==> config.mk <==
export PLATFORM = asap7
export DESIGN_NAME = vga_sync_decoder
export DESIGN_NICKNAME = d
export VERILOG_FILES = /design/src/rtl/vga_timing_pkg.sv /design/src/rtl/vga_edge_detect.sv /design/src/rtl/vga_sync_decoder.sv
export SDC_FILE = /design/constraint.sdc
export NUM_CORES = 1
export LEC_CHECK = 0
export ABC_CLOCK_PERIOD_IN_PS = 410
export BUFFER_PORTS_ARGS = -buffer_cell BUFx2_ASAP7_75t_R
export CORE_MARGIN = 2
export CORE_UTILIZATION = 45
export CORNER = TC
export CTS_CLUSTER_DIAMETER = 8
export DETAILED_ROUTE_END_ITERATION = 16
export PLACE_DENSITY = 0.66
export SLEW_MARGIN = 20
export SYNTH_ARGS = -nofsm -noshare
export SYNTH_HDL_FRONTEND = slang
export SYNTH_HIERARCHICAL = 1
export SYNTH_MINIMUM_KEEP_SIZE = 0
export SYNTH_SLANG_ARGS = --single-unit
==> constraint.sdc <==
# times in ps, capacitances in fF
create_clock -name clock -period 410 [get_ports clock]
set_input_delay 61.5 -clock clock [delete_from_list [all_inputs] [get_ports clock]]
set_output_delay 61.5 -clock clock [all_outputs]
set_load 1 [all_outputs]
==> src/rtl/vga_timing_pkg.sv <==
// Shared 640x480 VGA timing constants and decoder state encoding.
package vga_timing_pkg;

  localparam int unsigned H_ACTIVE      = 640;
  localparam int unsigned H_FRONT_PORCH = 16;
  localparam int unsigned H_SYNC_PULSE  = 96;
  localparam int unsigned H_BACK_PORCH  = 48;
  localparam int unsigned H_TOTAL       = H_ACTIVE + H_FRONT_PORCH + H_SYNC_PULSE + H_BACK_PORCH;

  localparam int unsigned V_ACTIVE      = 480;
  localparam int unsigned V_FRONT_PORCH = 10;
  localparam int unsigned V_SYNC_PULSE  = 2;
  localparam int unsigned V_BACK_PORCH  = 33;
  localparam int unsigned V_TOTAL       = V_ACTIVE + V_FRONT_PORCH + V_SYNC_PULSE + V_BACK_PORCH;

  // First column of the hsync pulse, first column after it, first vsync line.
  localparam int unsigned HSYNC_POS = H_ACTIVE + H_FRONT_PORCH;
  localparam int unsigned HSYNC_END = HSYNC_POS + H_SYNC_PULSE;
  localparam int unsigned VSYNC_POS = V_ACTIVE + V_FRONT_PORCH;

  typedef enum logic [1:0] {
    SEARCH = 2'd0,
    HALIGN = 2'd1,
    LOCKED = 2'd2
  } sync_state_t;

  // 10-bit counter step that wraps from last back to zero.
  function automatic logic [9:0] wrap_inc(input logic [9:0] value, input logic [9:0] last);
    return (value == last) ? 10'd0 : value + 10'd1;
  endfunction

endpackage

==> src/rtl/vga_edge_detect.sv <==
// Falling/rising edge detector for one active-low sync line.
module vga_edge_detect (
  input  logic clock,
  input  logic reset,
  input  logic sync_in,
  output logic fall,
  output logic rise
);

  logic sync_prev;

  // Previous sample; resets high so an idle (high) line shows no edge.
  always_ff @(posedge clock) begin
    if (reset) sync_prev <= 1'b1;
    else       sync_prev <= sync_in;
  end

  assign fall = sync_prev & ~sync_in;
  assign rise = ~sync_prev & sync_in;

endmodule

==> src/rtl/vga_sync_decoder.sv <==
// VGA receiver: locks onto hsync/vsync timing and re-emits active pixels
// with recovered row/column, one clock after the sample is taken.
//
// state  | meaning
// SEARCH | no horizontal reference; waiting for an hsync fall
// HALIGN | column count aligned to hsync; waiting for a vsync fall at col 0
// LOCKED | both counters aligned; every sync edge is checked against them
module vga_sync_decoder
  import vga_timing_pkg::*;
#(
  parameter int unsigned H_ACTIVE      = vga_timing_pkg::H_ACTIVE,
  parameter int unsigned H_FRONT_PORCH = vga_timing_pkg::H_FRONT_PORCH,
  parameter int unsigned H_SYNC_PULSE  = vga_timing_pkg::H_SYNC_PULSE,
  parameter int unsigned H_TOTAL       = vga_timing_pkg::H_TOTAL,
  parameter int unsigned V_ACTIVE      = vga_timing_pkg::V_ACTIVE,
  parameter int unsigned V_FRONT_PORCH = vga_timing_pkg::V_FRONT_PORCH,
  parameter int unsigned V_TOTAL       = vga_timing_pkg::V_TOTAL
) (
  input  logic       clock,
  input  logic       reset,
  input  logic       vga_hsync,
  input  logic       vga_vsync,
  input  logic [2:0] vga_rgb,
  output logic [9:0] pixel_row,
  output logic [9:0] pixel_col,
  output logic [2:0] pixel_rgb,
  output logic       pixel_valid,
  output logic       frame_start,
  output logic       locked,
  output logic       sync_error
);

  localparam logic [9:0] HS_POS = 10'(H_ACTIVE + H_FRONT_PORCH);
  localparam logic [9:0] HS_END = 10'(H_ACTIVE + H_FRONT_PORCH + H_SYNC_PULSE);
  localparam logic [9:0] VS_POS = 10'(V_ACTIVE + V_FRONT_PORCH);
  localparam logic [9:0] H_LAST = 10'(H_TOTAL - 1);
  localparam logic [9:0] V_LAST = 10'(V_TOTAL - 1);
  localparam logic [9:0] H_ACT  = 10'(H_ACTIVE);
  localparam logic [9:0] V_ACT  = 10'(V_ACTIVE);

  sync_state_t state_q, state_d;
  logic [9:0]  hc_q, hc_d, vc_q, vc_d;
  logic        hfall, hrise, vfall;
  logic        vsync_rise_unused;
  logic        at_hs_pos, at_vs_pos, lock_err, timing_err, valid_d;

  vga_edge_detect u_hsync_edge (
    .clock   (clock),
    .reset   (reset),
    .sync_in (vga_hsync),
    .fall    (hfall),
    .rise    (hrise)
  );

  // The end of the vsync pulse carries no timing check.
  vga_edge_detect u_vsync_edge (
    .clock   (clock),
    .reset   (reset),
    .sync_in (vga_vsync),
    .fall    (vfall),
    .rise    (vsync_rise_unused)
  );

  assign at_hs_pos = (hc_q == HS_POS);
  assign at_vs_pos = (hc_q == 10'd0) && (vc_q == VS_POS);

  // hfall must coincide with HS_POS in both directions, so a late or early
  // edge and a missing edge share one term; all checks merge to one pulse.
  assign lock_err = (hfall != at_hs_pos)
                  | (hrise & (hc_q != HS_END))
                  | (vfall & ~at_vs_pos)
                  | (at_vs_pos & vga_vsync);

  assign valid_d = (state_q == LOCKED) && (hc_q < H_ACT) && (vc_q < V_ACT);

  // State register and sample-position counters.
  always_ff @(posedge clock) begin
    if (reset) begin
      state_q <= SEARCH;
      hc_q    <= 10'd0;
      vc_q    <= 10'd0;
    end else begin
      state_q <= state_d;
      hc_q    <= hc_d;
      vc_q    <= vc_d;
    end
  end

  // Next state and counter realignment; counters free-run unless a sync edge re-seeds them.
  always_comb begin
    state_d    = state_q;
    hc_d       = wrap_inc(hc_q, H_LAST);
    vc_d       = (hc_q == H_LAST) ? wrap_inc(vc_q, V_LAST) : vc_q;
    timing_err = 1'b0;
    case (state_q)
      SEARCH: begin
        if (hfall) begin
          hc_d    = HS_POS + 10'd1;
          vc_d    = vc_q;
          state_d = HALIGN;
        end
      end
      HALIGN: begin
        if (vfall) begin
          if (hc_q == 10'd0) begin
            hc_d    = 10'd1;
            vc_d    = VS_POS;
            state_d = LOCKED;
          end else begin
            timing_err = 1'b1;
            state_d    = SEARCH;
          end
        end else if (hfall && !at_hs_pos) begin
          timing_err = 1'b1;
          hc_d       = HS_POS + 10'd1;
          vc_d       = vc_q;
        end
      end
      LOCKED: begin
        timing_err = lock_err;
        if (lock_err) state_d = SEARCH;
      end
      default: state_d = SEARCH;
    endcase
  end

  // Single output stage: everything describes the sample consumed at this edge.
  always_ff @(posedge clock) begin
    if (reset) begin
      pixel_row   <= 10'd0;
      pixel_col   <= 10'd0;
      pixel_rgb   <= 3'b000;
      pixel_valid <= 1'b0;
      frame_start <= 1'b0;
      locked      <= 1'b0;
      sync_error  <= 1'b0;
    end else begin
      pixel_row   <= vc_q;
      pixel_col   <= hc_q;
      pixel_rgb   <= valid_d ? vga_rgb : 3'b000;
      pixel_valid <= valid_d;
      frame_start <= (state_q == LOCKED) && (hc_q == 10'd0) && (vc_q == 10'd0);
      locked      <= (state_d == LOCKED);
      sync_error  <= timing_err;
    end
  end

endmodule

==> asap7_excerpts/config.mk <==
# From asap7/config.mk (excerpt)
# A value set with ?= is a default, which the design's own settings replace.
export DONT_USE_CELLS          = *x1p*_ASAP7* *xp*_ASAP7*
export DONT_USE_CELLS          += SDF* ICG*
export IO_PLACER_H             ?= M4
export IO_PLACER_V             ?= M5
export PLACE_DENSITY ?= 0.60
export MIN_ROUTING_LAYER       ?= M2
export MIN_CLK_ROUTING_LAYER   ?= M4
export MAX_ROUTING_LAYER       ?= M7
==> asap7_excerpts/tech.lef <==
# From asap7/lef/asap7_tech_1x_201209.lef (excerpt)
LAYER M1
  TYPE ROUTING ;
  DIRECTION VERTICAL ;
  PITCH 0.036 ;
  WIDTH 0.018 ;
END M1
LAYER M2
  TYPE ROUTING ;
  DIRECTION HORIZONTAL ;
  WIDTH 0.018 ;
  PITCH 0.045 0.036 ;
END M2
LAYER M3
  TYPE ROUTING ;
  DIRECTION VERTICAL ;
  PITCH 0.036 ;
  WIDTH 0.018 ;
END M3
LAYER M4
  TYPE ROUTING ;
  DIRECTION HORIZONTAL ;
  PITCH 0.048 ;
  WIDTH 0.024 ;
END M4
LAYER M5
  TYPE ROUTING ;
  DIRECTION VERTICAL ;
  PITCH 0.048 ;
  WIDTH 0.024 ;
END M5
LAYER M6
  TYPE ROUTING ;
  DIRECTION HORIZONTAL ;
  PITCH 0.064 ;
  WIDTH 0.032 ;
END M6
LAYER M7
  TYPE ROUTING ;
  DIRECTION VERTICAL ;
  PITCH 0.064 ;
  WIDTH 0.032 ;
  TYPE ROUTING ;
  DIRECTION VERTICAL ;
END M7
# From asap7/lef/asap7sc7p5t_28_R_1x_220121a.lef (excerpt)
SITE asap7sc7p5t
  CLASS CORE ;
  SIZE 0.054 BY 0.270 ;
END asap7sc7p5t
==> asap7_excerpts/setRC.tcl <==
# From asap7/setRC.tcl (excerpt)
# kohm/um and fF/um, for estimates until the routed wires are extracted.
set_layer_rc -layer M2 -resistance 4.62311E-02 -capacitance 1.84542E-01
set_layer_rc -layer M3 -resistance 3.63251E-02 -capacitance 1.53955E-01
set_layer_rc -layer M4 -resistance 2.03083E-02 -capacitance 1.89434E-01
set_layer_rc -layer M5 -resistance 1.93005E-02 -capacitance 1.71593E-01
set_layer_rc -layer M6 -resistance 1.18619E-02 -capacitance 1.76146E-01
set_layer_rc -layer M7 -resistance 1.25311E-02 -capacitance 1.47030E-01
set_wire_rc -signal -resistance 3.23151E-02 -capacitance 1.73323E-01
set_wire_rc -clock -resistance 5.13971E-02 -capacitance 1.44549E-01
==> asap7_excerpts/cells.lib <==
/* An excerpt, not the whole library; the values are those that the flow read. It holds, for a
   selection of cell families, the type with the most total area after synthesis (run 1). It also
   covers part of the worst setup path after layout (run 1). Some of that path's arcs have their
   delay table, in full. Units and nominal conditions, the same in each file, are given once. Other
   cells, attributes and tables are omitted. */
/* asap7/lib/NLDM/asap7sc7p5t_INVBUF_RVT_TT_nldm_220122.lib.gz */
library (asap7sc7p5t_INVBUF_RVT_TT_nldm_211120) {
  delay_model : table_lookup;
  capacitive_load_unit (1,ff);
  leakage_power_unit : "1pW";
  time_unit : "1ps";
  voltage_unit : "1V";
  input_threshold_pct_fall : 50;
  input_threshold_pct_rise : 50;
  nom_temperature : 25;
  nom_voltage : 0.7;
  output_threshold_pct_fall : 50;
  output_threshold_pct_rise : 50;
  slew_lower_threshold_pct_fall : 10;
  slew_lower_threshold_pct_rise : 10;
  slew_upper_threshold_pct_fall : 90;
  slew_upper_threshold_pct_rise : 90;
  operating_conditions (PVT_0P7V_25C) {
    process : 1;
    temperature : 25;
    voltage : 0.7;
  }
  cell (BUFx2_ASAP7_75t_R) {
    area : 0.0729;
    leakage_power () {
      value : 136.426;
    }
    pin (Y) {
      direction : output;
      function : "A";
      max_capacitance : 92.16;
    }
    pin (A) {
      direction : input;
      capacitance : 0.534279;
    }
  }
  cell (INVx1_ASAP7_75t_R) {
    area : 0.04374;
    leakage_power () {
      value : 51.1588;
    }
    pin (Y) {
      direction : output;
      function : "!A";
      max_capacitance : 46.08;
    }
    pin (A) {
      direction : input;
      capacitance : 0.619928;
    }
  }
}
/* asap7/lib/NLDM/asap7sc7p5t_SEQ_RVT_TT_nldm_220123.lib */
library (asap7sc7p5t_SEQ_RVT_TT_nldm_220123) {
  lu_table_template (delay_template_7x7) {
    variable_1 : input_net_transition;
    variable_2 : total_output_net_capacitance;
  }
  cell (DFFHQNx1_ASAP7_75t_R) {
    area : 0.2916;
    leakage_power () {
      value : 229.737;
    }
    pin (QN) {
      direction : output;
      function : "IQN";
      max_capacitance : 46.08;
      timing () {
        related_pin : "CLK";
        timing_sense : non_unate;
        timing_type : rising_edge;
        cell_fall (delay_template_7x7) {
          index_1 ("5, 10, 20, 40, 80, 160, 320");
          index_2 ("0.72, 1.44, 2.88, 5.76, 11.52, 23.04, 46.08");
          values ( \
            "45.3965, 50.6291, 58.9449, 71.3712, 92.0028, 130.155, 205.035", \
            "47.1353, 52.3665, 60.6831, 73.1098, 93.7363, 131.906, 206.78", \
            "50.4067, 55.6394, 63.9543, 76.3841, 97.0178, 135.181, 210.049", \
            "56.0443, 61.2689, 69.5821, 82.014, 102.663, 140.816, 215.688", \
            "63.7522, 69.0054, 77.3232, 89.7627, 110.403, 148.556, 223.446", \
            "74.2208, 79.4393, 87.7537, 100.194, 120.85, 159.017, 233.905", \
            "88.24, 93.4425, 101.744, 114.199, 134.848, 173.039, 247.907" \
          );
        }
      }
    }
    pin (CLK) {
      direction : input;
      capacitance : 0.474736;
    }
    pin (D) {
      direction : input;
      capacitance : 0.558822;
    }
    ff (IQN,IQNN) {
      clocked_on : "CLK";
      next_state : "!D";
    }
  }
}
/* asap7/lib/NLDM/asap7sc7p5t_SIMPLE_RVT_TT_nldm_211120.lib.gz */
library (asap7sc7p5t_SIMPLE_RVT_TT_nldm_211120) {
  lu_table_template (delay_template_7x7_x1) {
    variable_1 : input_net_transition;
    variable_2 : total_output_net_capacitance;
  }
  cell (NOR2x1_ASAP7_75t_R) {
    area : 0.08748;
    leakage_power () {
      value : 82.0628;
    }
    pin (Y) {
      direction : output;
      function : "(!A * !B)";
      max_capacitance : 46.08;
    }
    pin (A) {
      direction : input;
      capacitance : 1.00136;
    }
    pin (B) {
      direction : input;
      capacitance : 1.01718;
    }
  }
  cell (OR3x1_ASAP7_75t_R) {
    area : 0.08748;
    pin (Y) {
      direction : output;
      function : "(A) + (B) + (C)";
      max_capacitance : 46.08;
      timing () {
        related_pin : "B";
        timing_sense : positive_unate;
        timing_type : combinational;
        cell_fall (delay_template_7x7_x1) {
          index_1 ("5, 10, 20, 40, 80, 160, 320");
          index_2 ("0.72, 1.44, 2.88, 5.76, 11.52, 23.04, 46.08");
          values ( \
            "27.4302, 31.0292, 36.947, 47.2419, 66.3424, 103.807, 178.462", \
            "28.5706, 32.1562, 38.094, 48.3869, 67.5059, 104.964, 179.622", \
            "30.9661, 34.5532, 40.4876, 50.7821, 69.9154, 107.366, 182.025", \
            "35.4464, 39.0772, 45.0603, 55.3883, 74.5117, 111.955, 186.613", \
            "42.1911, 46.0072, 52.2006, 62.8343, 82.1971, 119.682, 194.327", \
            "52.2049, 56.285, 62.7755, 73.5906, 93.0974, 131.046, 205.641", \
            "67.7803, 72.1708, 79.2073, 90.3937, 110.074, 147.822, 223.104" \
          );
        }
      }
    }
    pin (A) {
      direction : input;
      capacitance : 0.591509;
    }
    pin (B) {
      direction : input;
      capacitance : 0.553062;
    }
    pin (C) {
      direction : input;
      capacitance : 0.553348;
    }
  }
}
## Yosys cells after proc, flatten, opt, wreduce, memory -nomap -nowiden

Index checks and enable logic that the tools add are counted.

| cells by class | value |
|---|---|
| multiplexer cells | 22 |
| reduce and logical (&&, ||, !) cells | 12 |
| bitwise logic cells | 14 |
| add/sub/neg operators | 2 |
| order comparisons | 2 |
| equality and inequality tests | 11 |

Operators by type and width:

| kind | count |
|---|---|
| 2-to-1 mux 10 bit | 11 |
| one-hot mux 10 bit (2 select lines) | 2 |
| == test 10 bit, second input constant | 3 |
| adder 10 x 1 -> 10 bit, second input constant | 2 |
| zero test 10 bit | 2 |
| == test 10 x 9 -> 1 bit, second input constant | 1 |
| < comparator 10 bit, second input constant | 1 |
| < comparator 10 x 9 -> 1 bit, second input constant | 1 |
| != test 10 bit, second input constant | 1 |
| 2-to-1 mux 2 bit | 4 |
| bitwise AND 1 bit | 6 |
| logical AND 1 bit | 6 |
| one-hot mux 2 bit (3 select lines) | 1 |
| NOT 1 bit | 5 |
| == test 2 bit, second input constant | 2 |
| 2-to-1 mux 1 bit | 3 |
| != test 3 bit, second input constant | 1 |
| bitwise OR 1 bit | 3 |
| == test 2 x 1 -> 1 bit, second input constant | 1 |
| zero test 2 bit | 1 |
| != test 2 bit, second input constant | 1 |
| one-hot mux 1 bit (2 select lines) | 1 |
| AND reduction 2 bit | 1 |
| OR reduction 2 bit | 1 |
| 2 further kinds | 2 |

| storage, ports and cells | value |
|---|---|
| logic and storage cells | 75 |
| output and inout bits | 27 |
| bits in registers | 51 |
| input bits | 7 |

## Longest topological paths before layout

Gate-level depths: netlist (run 1).

| depth | value |
|---|---|
| word-level depth | 9 |
| mapped depth | 7 |
| mapped depth without buffers | 6 |

## By module

Netlist (run 1), hierarchy kept.

Modules (own cells, without submodules):

| module | cells an instance | instances | seq. area each (µm²) | area each (µm²) |
|---|---|---|---|---|
| vga_sync_decoder | 256 | 1 | 13.997 | 33.111 |
| vga_edge_detect | 4 | 2 | 0.292 | 0.642 |

## Least setup slack after synthesis (run 1)

OpenSTA, ideal clock, no wires.

| path | value |
|---|---|
| kind | flip-flop to flip-flop |
| start point | reg hc_q[1] |
| end point | reg vc_q[7] |
| buffers on the path | 2 |
| arrival time | 298.4 ps |
| period minus slack after synthesis | 318.6 ps |
| library setup time | 20.1 ps |
| required time | 389.9 ps |
| cell stages (with the launch flop) | 8 |
| setup slack | 91.4 ps |
| cells stage by stage | DFFHQNx1 BUFx4f OR5x1 OR4x1 BUFx6f OR3x1 XOR2x2 OA211x2 |

| on the way | value |
|---|---|
| cells in the longest elaborated chain, start to end | 5 |
| elaborated cells between the ends (all ways) | 13 |
| classes of those cells | eq/ne (3); mux (6); reduce/logical (4) |

Ends and longest elaborated chain:

| what | line | RTL |
|---|---|---|
| from (decl) | vga_sync_decoder.sv:42 | `logic [9:0] hc_q, hc_d, vc_q, vc_d;` |
| from (signal assigned) | vga_sync_decoder.sv:80 | `hc_q <= 10'd0;` |
| from (signal assigned) | vga_sync_decoder.sv:84 | `hc_q <= hc_d;` |
| == test 10 bit (on tied branches) | vga_sync_decoder.sv:93, vga_sync_decoder.sv:64 |  |
| 2-to-1 mux 10 bit / zero test 1 bit (equally long branches) | vga_sync_decoder.sv:93, vga_sync_decoder.sv:113 |  |
| 2-to-1 mux 10 bit (tied with other cells) | vga_sync_decoder.sv:113 | `end else if (hfall && !at_hs_pos) begin` |
| 2-to-1 mux 10 bit / != test 3 bit (equally long branches) | n/a |  |
| one-hot mux 10 bit (2 select lines) / AND reduction 2 bit (equally long branches) | n/a |  |
| to (signal assigned) | vga_sync_decoder.sv:85 | `vc_q <= vc_d;` |
| to (decl) | vga_sync_decoder.sv:42 |  |

Parallel ways exist; a longest one is shown, timed or not. The select of a mux whose other input is x is not followed.
A chain may end at the register's enable or synchronous reset.

## Final worst setup path (run 1)

Ends and elaborated chain as after synthesis.

## The excerpt's cells in the synthesized netlist (run 1)

Instances and area:

| library cell | count | area (µm²) |
|---|---|---|
| DFFHQNx1 | 50 | 14.580 |
| NOR2x1 | 27 | 2.362 |
| INVx1 | 39 | 1.706 |
| BUFx2 | 16 | 1.166 |
| OR3x1 | 7 | 0.612 |
| other types (27) | 125 | 13.968 |
| total | 264 | 34.394 |

## Worst setup path after layout (run 1), arc by arc

Loads are pin plus wire capacitance. Wire resistance can move a delay away from a plain table lookup.

| start of the path | value |
|---|---|
| kind | flip-flop to flip-flop |
| launch clock arrival | 56.9 ps |

Arcs:

| library cell | timing arc | transitions | input wire delay (ps) | input transition (ps) | fanout | load capacitance (fF) | arc delay (ps) |
|---|---|---|---|---|---|---|---|
| DFFHQNx1 | CLK to QN | rise to fall | 0.0 | 43.3 | 8 | 6.09 | 83.6 |
| OR5x1 | D to Y | fall to fall | 0.3 | 56.8 | 5 | 3.78 | 69.1 |
| OR4x1 | D to Y | fall to fall | 0.3 | 39.5 | 11 | 7.70 | 70.3 |
| OR3x1 | B to Y | fall to fall | 1.7 | 64.1 | 3 | 2.60 | 48.1 |
| XOR2x2 | B to Y | fall to rise | 0.2 | 26.0 | 1 | 0.60 | 37.3 |
| OA211x2 | A2 to Y | rise to rise | 0.0 | 10.1 | 1 | 0.61 | 24.6 |

| end of the path | value |
|---|---|
| arrival time | 392.5 ps |
| required time | 455.2 ps |
| setup slack | 62.8 ps |

==> reports/metrics.json, run 1 <==
{
  "run_status": {"value": "finished clean"},
  "timing_max_transition_violations_final": {"value": 0},
  "launching_element_type_of_the_critical_path": {"value": "register"},
  "postSynthAreaPerCell": {"value": 0.1304, "unit": "µm²"},
  "global_route.overflow_total": {"value": 0},
  "synth.net_count": {"value": 270},
  "cts.repair.resized": {"value": 0},
  "final_antenna_net_count": {"value": 0},
  "pwr_density_cell": {"value": 7421, "unit": "mW/mm²"},
  "start_util": {"value": 47.44, "unit": "%"},
  "min-delay-path-class": {"value": "input pin to register"},
  "routed_wl": {"value": 580, "unit": "µm"},
  "multiInputGateArea": {"value": 16.27, "unit": "µm²"},
  "worst_setup_ep_type": {"value": "register"},
  "globalplace.congestion": {"value": 0.5324},
  "drc": {"value": 0},
  "vias_in_the_first_global_route": {"value": 1954},
  "global_route.usage.total": {"value": 4.347, "unit": "%"},
  "maximum_number_of_pins_on_one_net_before_global_route_repair": {"value": 26},
  "rsz0062_at_grt": {"value": "no"},
  "detailedRoute.firstIterationViolations": {"value": 68},
  "vias": {"value": 2215},
  "die_x": {"value": 12.73, "unit": "µm"},
  "cp.required": {"value": 455, "unit": "ps"},
  "root_buffer": {"value": "BUFx2"},
  "area_growth_syn_to_layout": {"value": 11.98, "unit": "%"},
  "finalPower": {"value": 285.1, "unit": "µW"},
  "finalClockSkew": {"value": 6.051, "unit": "ps"},
  "critPathArrivalTime": {"value": 392, "unit": "ps"},
  "number_of_buffers_inserted_to_repair_setup_after_cts": {"value": 0},
  "criticalPathCategory": {"value": "register to register"},
  "min_period": {"value": 347.2, "unit": "ps"},
  "clk_transition_reported_paths": {"value": 45, "unit": "ps"},
  "grt_pass1_wl": {"value": 940, "unit": "µm"},
  "timing_hold_violations_final": {"value": 0},
  "dieHeight": {"value": 12.73, "unit": "µm"},
  "hpwl_after_detailed_placement": {"value": 445.6, "unit": "µm"},
  "drt-wirelength-per-cell": {"value": 1.652, "unit": "µm"},
  "floorplan.die_area": {"value": 162.1, "unit": "µm²"},
  "max_slew.worst_pin.slew": {"value": 110.6, "unit": "ps"},
  "drive_above_1_share": {"value": 29.07, "unit": "%"},
  "setup_slack": {"value": 62.78, "unit": "ps"},
  "worstSkewPairLatency": {"value": 58, "unit": "ps"},
  "io_pins": {"value": 34},
  "detailedPlace.worstSlack": {"value": 69.28, "unit": "ps"},
  "leakage": {"value": 0.03365, "unit": "µW"},
  "timing.slew.headroom": {"value": 65.44, "unit": "%"},
  "yosys_warnings": {"value": 34},
  "portBuffers": {"value": 33},
  "antenna_cell_count": {"value": 0},
  "sequential_cell_area": {"value": 14.58, "unit": "µm²"},
  "post-route-period-util": {"value": 84.69, "unit": "%"},
  "detail_route.first_pass.iterations": {"value": 4},
  "ir_drop": {"value": 0.002093, "unit": "V"},
  "post_synth_inst_count": {"value": 263},
  "setup-violations-final": {"value": 0},
  "floorplan.rows": {"value": 31},
  "setup-tns-final": {"value": 0, "unit": "ps"},
  "cap_violations": {"value": 0},
  "final_nets": {"value": 295},
  "detail_route.vias_per_cell": {"value": 6.311},
  "place_inst": {"value": 343},
  "coreArea": {"value": 72.32, "unit": "µm²"},
  "fillers": {"value": 379},
  "cts.htree.levels": {"value": 2},
  "postCtsHoldBufs": {"value": 0},
  "tritoncts_num_sinks": {"value": 50},
  "fmax": {"value": 2.880, "unit": "GHz"},
  "cts_buffers": {"value": 5},
  "tritoncts": {"value": "done"},
  "path_max_fanout": {"value": 11},
  "post_synthesis_cell_area": {"value": 34.31, "unit": "µm²"},
  "final_cells": {"value": 351},
  "ctsLongestPathBuffers": {"value": 2}
}
==> worst paths after layout <==
| kind | from | endpoint | slack (ps) | cells past startpoint |
|---|---|---|---|---|
| max | hc_q[1]$_SDFF_PP0_ | vc_q[7]$_SDFFE_PP0P_ | 63 | 5 |
| min | vga_rgb[1] | pixel_rgb[1]$_SDFF_PP0_ | 15 | 2 |
| max reg2reg | hc_q[1]$_SDFF_PP0_ | vc_q[7]$_SDFFE_PP0P_ | 63 | 5 |
| min reg2reg | vc_q[6]$_SDFFE_PP0P_ | vc_q[6]$_SDFFE_PP0P_ | 64 | 1 |
==> per-layer routing <==
| layer | GRT usage [%] | wire length (µm) | vias up |
|---|---|---|---|
| M7 | 0 | 0 | - |
| M6 | 0 | 0 | 0 |
| M5 | 1.119 | 15 | 0 |
| M4 | 1.675 | 51 | 19 |
| M3 | 8.304 | 265 | 118 |
| M1 | - | - | 925 |
| M2 | 10.04 | 247 | 1153 |
==> registers in the layout, summed over array words and instances (netlist names) <==
register                cells
state_q                     2
pixel_row                  10
sync_error                  1
pixel_valid                 1
pixel_col                  10
u_hsync_edge/sync_prev      1
frame_start                 1
u_vsync_edge/sync_prev      1
vc_q                       10
pixel_rgb                   3
hc_q                       10
==> critical path, stage by stage (launching register included) <==
cell and delay [ps]:
DFFHQNx1 84, OR5x1 69, OR4x1 70, OR3x1 48, XOR2x2 37, OA211x2 25
==> where the power goes <==
part | internal, µW | leakage, µW | total, µW | switching (µW)
combinational | 15.6 | 0.0211 | 33.7 | 18.1
clock | 51.2 | 0.00150 | 97.0 | 45.8
sequential | 149 | 0.0110 | 154 | 5.55
==> final cells by class <==
| class | count | share of cell area, % |
|---|---|---|
| multi-input combinational | 153 | 42.35 |
| sequential | 50 | 37.95 |
| timing repair buffer | 39 | 7.628 |
| tap | 62 | 4.706 |
| inverter | 39 | 4.440 |
| clock buffer | 8 | 2.922 |
==> cells in the final DEF, fill, tap and decap left out, types with 2 or more instances in the layout <==
master,instances
OR3x1,7
NOR3x1,2
XNOR2x2,2
OR2x2,7
AND2x2,10
AOI211x1,4
AND4x1,9
INVx1,39
BUFx2,38
XOR2x2,4
OR5x1,6
AND5x1,5
OAI21x1,10
OA211x2,2
OR4x1,9
OA21x2,8
NAND2x1,5
AO21x1,7
AOI21x1,5
AND3x1,13
BUFx3,6
NAND3x1,4
OR2x6,2
DFFHQNx1,50
NOR2x1,27
==> through the flow <==
| step | cell area [µm²] | hold slack [ps] | utilization [%] |
|---|---|---|---|
| 6_report | 38.42 | 15.29 | 53.13 |
| 3_3_place_gp | 37.30 | 65.31 | 51.57 |
| 4_1_cts | 38.42 | 14.60 | 53.13 |
| 3_5_place_dp | 37.30 | 65.32 | 51.57 |
| 5_1_grt | 38.42 | 11.58 | 53.13 |
| 2_1_floorplan | 34.31 | 60.85 | - |
Note: power is estimated with default switching activity, not from simulation.
==> run 2: changes to the inputs <==
--- a/config.mk
+++ b/config.mk
@@ -5,14 +5,14 @@
 export SDC_FILE = /design/constraint.sdc
 export NUM_CORES = 1
 export LEC_CHECK = 0
-export ABC_CLOCK_PERIOD_IN_PS = 410
+export ABC_CLOCK_PERIOD_IN_PS = 295
 export BUFFER_PORTS_ARGS = -buffer_cell BUFx2_ASAP7_75t_R
 export CORE_MARGIN = 2
 export CORE_UTILIZATION = 45
 export CORNER = TC
 export CTS_CLUSTER_DIAMETER = 8
 export DETAILED_ROUTE_END_ITERATION = 16
-export PLACE_DENSITY = 0.66
+export PLACE_DENSITY = 0.69
 export SLEW_MARGIN = 20
 export SYNTH_ARGS = -nofsm -noshare
 export SYNTH_HDL_FRONTEND = slang
==> constraint.sdc (replaced) <==
# times in ps, capacitances in fF
create_clock -name clock -period 295 [get_ports clock]
set_input_delay 44.25 -clock clock [delete_from_list [all_inputs] [get_ports clock]]
set_output_delay 44.25 -clock clock [all_outputs]
set_load 1 [all_outputs]
==> run 2 against run 1 <==
Combinational power is 84% higher. Power rose by 27%. Cell count rose by 10%. Non-clock buffer count rose by 37. Sequential cell count is the same. Cell area rose by 7.8%. Clock-buffer cell count shrank 2. Utilization rose by 4.2 points. Critical path type unchanged. Highest routed layer unchanged. Die area stayed put.
==> reports/metrics.json, run 2 (synthesis gave the netlist of run 1 again) <==
{
  "run_status": {"value": "finished clean"},
  "clk_transition_reported_paths": {"value": 43, "unit": "ps"},
  "criticalPathCategory": {"value": "register to register"},
  "vias": {"value": 2335},
  "tritoncts_num_sinks": {"value": 50},
  "fillers": {"value": 374},
  "place_inst": {"value": 373},
  "leakage": {"value": 0.03942, "unit": "µW"},
  "portBuffers": {"value": 33},
  "antenna_cell_count": {"value": 0},
  "whs": {"value": 8.102, "unit": "ps"},
  "cpMostUsedCell": {"value": "OR5x1"},
  "grt_pass1_wl": {"value": 1069, "unit": "µm"},
  "final_core_utilization": {"value": 57.28, "unit": "%"},
  "final_antenna_net_count": {"value": 0},
  "hpwl_after_detailed_placement": {"value": 509.1, "unit": "µm"},
  "crit_path_cell_trace": {"value": "OR5x1, OR4x2, OR5x1, OR2x2, OA211x2"},
  "timing.slew.headroom": {"value": 72.19, "unit": "%"},
  "post-route-period-util": {"value": 99.14, "unit": "%"},
  "mostFrequentLayoutCell": {"value": "DFFHQNx1"},
  "global_route.usage.total": {"value": 4.913, "unit": "%"},
  "fmax": {"value": 3.419, "unit": "GHz"},
  "coreArea": {"value": 72.32, "unit": "µm²"},
  "floorplan.rows": {"value": 31},
  "ctsLongestPathBuffers": {"value": 2},
  "io_pins": {"value": 34},
  "area_growth_syn_to_layout": {"value": 20.74, "unit": "%"},
  "die_x": {"value": 12.73, "unit": "µm"},
  "start_util": {"value": 47.44, "unit": "%"},
  "detail_route.first_pass.iterations": {"value": 2},
  "cts_buffers": {"value": 5},
  "final_cell_mix": {"value": "DFFHQNx1, BUFx2, INVx1"},
  "timing_hold_violations_final": {"value": 0},
  "worstSkewPairLatency": {"value": 58, "unit": "ps"},
  "max_slew.worst_pin.slew": {"value": 89.00, "unit": "ps"},
  "routed_wl": {"value": 641, "unit": "µm"},
  "final_cells": {"value": 387},
  "setup-violations-final": {"value": 0},
  "min_period": {"value": 292.5, "unit": "ps"},
  "critical_path.slowest_cell": {"value": "DFFHQNx1"},
  "tritoncts": {"value": "done"},
  "critPathArrivalTime": {"value": 351, "unit": "ps"},
  "cp.required": {"value": 354, "unit": "ps"},
  "finalClockSkew": {"value": 5.711, "unit": "ps"},
  "timing_max_transition_violations_final": {"value": 0},
  "globalplace.congestion": {"value": 0.5448},
  "dieHeight": {"value": 12.73, "unit": "µm"},
  "ir_drop": {"value": 0.002538, "unit": "V"},
  "detailedRoute.firstIterationViolations": {"value": 50},
  "rsz0062_at_grt": {"value": "yes"},
  "drive_above_1_share": {"value": 37.85, "unit": "%"},
  "path_max_fanout": {"value": 7},
  "maximum_number_of_pins_on_one_net_before_global_route_repair": {"value": 24},
  "final_nets": {"value": 332},
  "root_buffer": {"value": "BUFx2"},
  "cp_slowest_stage_delay": {"value": 67, "unit": "ps"},
  "detail_route.vias_per_cell": {"value": 6.034},
  "worst_setup_ep_type": {"value": "register"},
  "cap_violations": {"value": 0},
  "min-delay-path-class": {"value": "input pin to register"},
  "vias_in_the_first_global_route": {"value": 2213},
  "drc": {"value": 0},
  "global_route.overflow_total": {"value": 0},
  "drt-wirelength-per-cell": {"value": 1.656, "unit": "µm"},
  "floorplan.die_area": {"value": 162.1, "unit": "µm²"},
  "cts.htree.levels": {"value": 2},
  "launching_element_type_of_the_critical_path": {"value": "register"},
  "pwr_density_cell": {"value": 8709, "unit": "mW/mm²"}
}
[run 2: worst paths after layout]
kind | startpoint | to | slack [ps] | cells after the start
min reg2reg | vc_q[9]$_SDFFE_PP0P_ | pixel_row[9]$_SDFF_PP0_ | 70 | 2
max reg2reg | hc_q[1]$_SDFF_PP0_ | vc_q[8]$_SDFFE_PP0P_ | 3 | 5
max | hc_q[1]$_SDFF_PP0_ | vc_q[8]$_SDFFE_PP0P_ | 3 | 5
min | vga_hsync | u_hsync_edge/sync_prev$_SDFF_PP1_ | 8 | 2
[run 2: through the flow]
step	cell area [µm²]	setup slack, ps	setup TNS, ps	total power, µW
2_1_floorplan	34.38	-20.00	-37.30	265.1
3_3_place_gp	40.10	4.989	0	280.4
3_5_place_dp	40.10	0.8799	0	280.6
4_1_cts	40.96	3.585	0	360.5
5_1_grt	41.42	-1.355	-1.507	370.3
6_report	41.42	2.523	0	360.8
[run 2: per-layer routing]
metal  vias up  part of all wire, %  global-route usage [%]  wire length (µm)
M1         998                    -                       -                 -
M2        1198                   42                   11.22               269
M3         118                   48                   9.839               305
M4          21                  8.1                   1.578                52
M5           0                  2.0                   1.119                13
M6           0                    0                       0                 0
M7           -                    0                       0                 0
[run 2: cell type report]
type / count / area, µm² / share of cell area, %
Clock buffer: 6 / 0.4811 / 1.162
Timing Repair Buffer: 76 / 6.299 / 15.21
Tap cell: 62 / 1.808 / 4.365
Clock inverter: 1 / 0.07290 / 0.1760
Inverter: 39 / 1.706 / 4.118
Sequential cell: 50 / 14.59 / 35.23
Multi-Input combinational cell: 153 / 16.46 / 39.74
[run 2: power breakdown]
part	total [µW]	leakage [µW]	internal, µW	switching [µW]
combinational	61.9	0.0278	30.8	31.1
sequential	212	0.0111	207	4.76
clock	87.2	0.000554	25.0	62.1
[run 2: repair_timing]
| action | CTS | global route |
|---|---|---|
| resized for setup | 0 | 3 |
| hold buffers | 3 | 0 |
| setup buffers | 1 | 3 |
| endpoints found under the setup margin | 1 | 10 |
| endpoints found under the hold margin | 3 | 0 |
[run 2: critical path: cells and delay by family, from the launching register on]
kind | cells | cell delay (ps)
DFF | 1 | 67
and+or+nand+nor | 4 | 193
AOI/OAI and AO/OA | 1 | 34
==> run 3: changes to the inputs <==
--- a/config.mk
+++ b/config.mk
@@ -5,15 +5,17 @@
 export SDC_FILE = /design/constraint.sdc
 export NUM_CORES = 1
 export LEC_CHECK = 0
+export ABC_AREA = 1
 export ABC_CLOCK_PERIOD_IN_PS = 295
 export BUFFER_PORTS_ARGS = -buffer_cell BUFx2_ASAP7_75t_R
+export CELL_PAD_IN_SITES_DETAIL_PLACEMENT = 0
+export CELL_PAD_IN_SITES_GLOBAL_PLACEMENT = 2
 export CORE_MARGIN = 2
-export CORE_UTILIZATION = 45
+export CORE_UTILIZATION = 34
 export CORNER = TC
 export CTS_CLUSTER_DIAMETER = 8
 export DETAILED_ROUTE_END_ITERATION = 16
-export PLACE_DENSITY = 0.69
-export SLEW_MARGIN = 20
+export PLACE_DENSITY_LB_ADDON = 0.1
 export SYNTH_ARGS = -nofsm -noshare
 export SYNTH_HDL_FRONTEND = slang
 export SYNTH_HIERARCHICAL = 1
==> run 3 against run 2 <==
Cell area grew 9.6%. Synthesized cell count grew 15%. Sequential power grew 4%. Utilization shrank 15 points. Critical endpoint is now vc_q[9]$_SDFFE_PP0P_. Largest cell class unchanged. Highest routed layer unchanged. Hold slack gained 4.2 ps. Power grew 25%. Via count shrank 2.6%.
==> reports/metrics.json, run 3 <==
{
  "run_status": {"value": "finished clean"},
  "coreArea": {"value": 107.5, "unit": "µm²"},
  "area_growth_syn_to_layout": {"value": 19.90, "unit": "%"},
  "final_antenna_net_count": {"value": 0},
  "global_route.overflow_total": {"value": 0},
  "cts.htree.levels": {"value": 2},
  "tritoncts": {"value": "done"},
  "root_buffer": {"value": "BUFx2"},
  "globalplace.congestion": {"value": 0.5404},
  "leakage": {"value": 0.04002, "unit": "µW"},
  "die_x": {"value": 14.56, "unit": "µm"},
  "timing_hold_violations_final": {"value": 0},
  "launching_element_type_of_the_critical_path": {"value": "register"},
  "finalPower": {"value": 450.3, "unit": "µW"},
  "post_synth_inst_count": {"value": 302},
  "regToRegSetupSlack": {"value": 12, "unit": "ps"},
  "vias": {"value": 2274},
  "cts_buffers": {"value": 5},
  "final_nets": {"value": 367},
  "io_pins": {"value": 34},
  "cap_violations": {"value": 0},
  "postSynthAreaPerCell": {"value": 0.1254, "unit": "µm²"},
  "path_max_fanout": {"value": 7},
  "floorplan.rows": {"value": 38},
  "worst_setup_ep_type": {"value": "register"},
  "min-delay-path-class": {"value": "input pin to register"},
  "vias_in_the_first_global_route": {"value": 2227},
  "setup-violations-final": {"value": 0},
  "drive_above_1_share": {"value": 35.28, "unit": "%"},
  "grt_pass1_wl": {"value": 1124, "unit": "µm"},
  "detailedRoute.firstIterationViolations": {"value": 22},
  "rsz0062_at_grt": {"value": "no"},
  "drc": {"value": 0},
  "timing_max_transition_violations_final": {"value": 0},
  "setup-tns-final": {"value": 0, "unit": "ps"},
  "finalClockSkew": {"value": 7.851, "unit": "ps"},
  "drt-wirelength-per-cell": {"value": 1.564, "unit": "µm"},
  "mostFrequentLayoutCell": {"value": "INVx1"},
  "detail_route.vias_per_cell": {"value": 5.216},
  "antenna_cell_count": {"value": 0},
  "clk_transition_reported_paths": {"value": 49, "unit": "ps"},
  "post-route-period-util": {"value": 95.88, "unit": "%"},
  "worstSkewPairLatency": {"value": 61, "unit": "ps"},
  "maximum_number_of_pins_on_one_net_before_global_route_repair": {"value": 29},
  "timing.slew.headroom": {"value": 78.26, "unit": "%"},
  "floorplan.die_area": {"value": 211.8, "unit": "µm²"},
  "portBuffers": {"value": 33},
  "min_period": {"value": 282.9, "unit": "ps"},
  "global_route.usage.total": {"value": 4.113, "unit": "%"},
  "routed_wl": {"value": 682, "unit": "µm"},
  "detailedPlace.worstSlack": {"value": 10.90, "unit": "ps"},
  "setup_slack": {"value": 12.15, "unit": "ps"},
  "pwr_density_cell": {"value": 9916, "unit": "mW/mm²"},
  "yosys_warnings": {"value": 34},
  "cp.required": {"value": 342, "unit": "ps"},
  "detail_route.first_pass.iterations": {"value": 4},
  "post_synthesis_cell_area": {"value": 37.88, "unit": "µm²"},
  "tritoncts_num_sinks": {"value": 50},
  "criticalPathCategory": {"value": "register to register"},
  "ir_drop": {"value": 0.003499, "unit": "V"},
  "start_util": {"value": 35.24, "unit": "%"},
  "fillers": {"value": 559},
  "ctsLongestPathBuffers": {"value": 2},
  "final_cell_mix": {"value": "INVx1, DFFHQNx1, NOR2x1"},
  "critPathArrivalTime": {"value": 330, "unit": "ps"},
  "synth.net_count": {"value": 309},
  "max_slew.worst_pin.slew": {"value": 69.57, "unit": "ps"},
  "fmax": {"value": 3.535, "unit": "GHz"},
  "hpwl_after_detailed_placement": {"value": 559.2, "unit": "µm"},
  "dieHeight": {"value": 14.56, "unit": "µm"}
}
-- run 3: through the flow --
stage,cell area [µm²],hold WS [ps],util [%],instances
after floorplan,37.88,45.77,-,302
after global placement,43.14,63.64,40.14,419
after detailed placement,43.14,64.69,40.14,419
after CTS,44.75,10.30,41.63,431
after global routing,45.42,8.209,42.25,436
final,45.42,12.33,42.25,436
-- run 3: power breakdown --
part	total (µW)	switching (µW)	internal (µW)
Combinational	79.7	44.4	35.2
Clock	151	66.4	84.4
Sequential	220	8.63	211
Total	450	119	331
-- run 3: path summary, 6_finish.rpt --
check,start,end,depth (start not counted)
worst max-delay path,hc_q[9]$_SDFF_PP0_,vc_q[9]$_SDFFE_PP0P_,10
worst min-delay path,vga_rgb[0],pixel_rgb[0]$_SDFF_PP0_,3
worst max register to register,hc_q[9]$_SDFF_PP0_,vc_q[9]$_SDFFE_PP0P_,10
worst min register to register,hc_q[1]$_SDFF_PP0_,pixel_col[1]$_SDFF_PP0_,1
-- run 3: layout make-up --
cell class              instances  area (µm²)  area share [%]
multi-input cells             177       19.35           42.60
flip-flops and latches         50       14.62           32.20
repair buffers                 62       4.986           10.98
inverters                      64       3.003           6.613
well taps                      76       2.216           4.880
clock buffers                   7       1.239           2.729
-- run 3: timing repair --
| item | in CTS | in global routing |
|---|---|---|
| endpoints found under the hold margin | 5 | 0 |
| setup buffers | 0 | 5 |
| resized for setup | 0 | 4 |
| setup endpoints to repair | 0 | 3 |
| hold buffers | 5 | 0 |
-- run 3: worst max-delay path, stage by stage, from the launching register on --
cell      delay [ps]
DFFHQNx1          71
BUFx3             25
INVx2              9
NAND3x2           19
NOR2x1            16
AOI21x1           19
AOI21x1           29
BUFx3             37
NAND2x2           17
OAI21x1           16
NOR2x2            11
-- run 3: per-layer routing --
layer | vias up | track usage, % | wire, µm
M7 | - | 0 | 0
M6 | 0 | 0 | 0
M1 | 1022 | - | -
M2 | 1165 | 9.913 | 321
M4 | 18 | 1.562 | 41
M3 | 69 | 7.499 | 304
M5 | 0 | 1.065 | 14
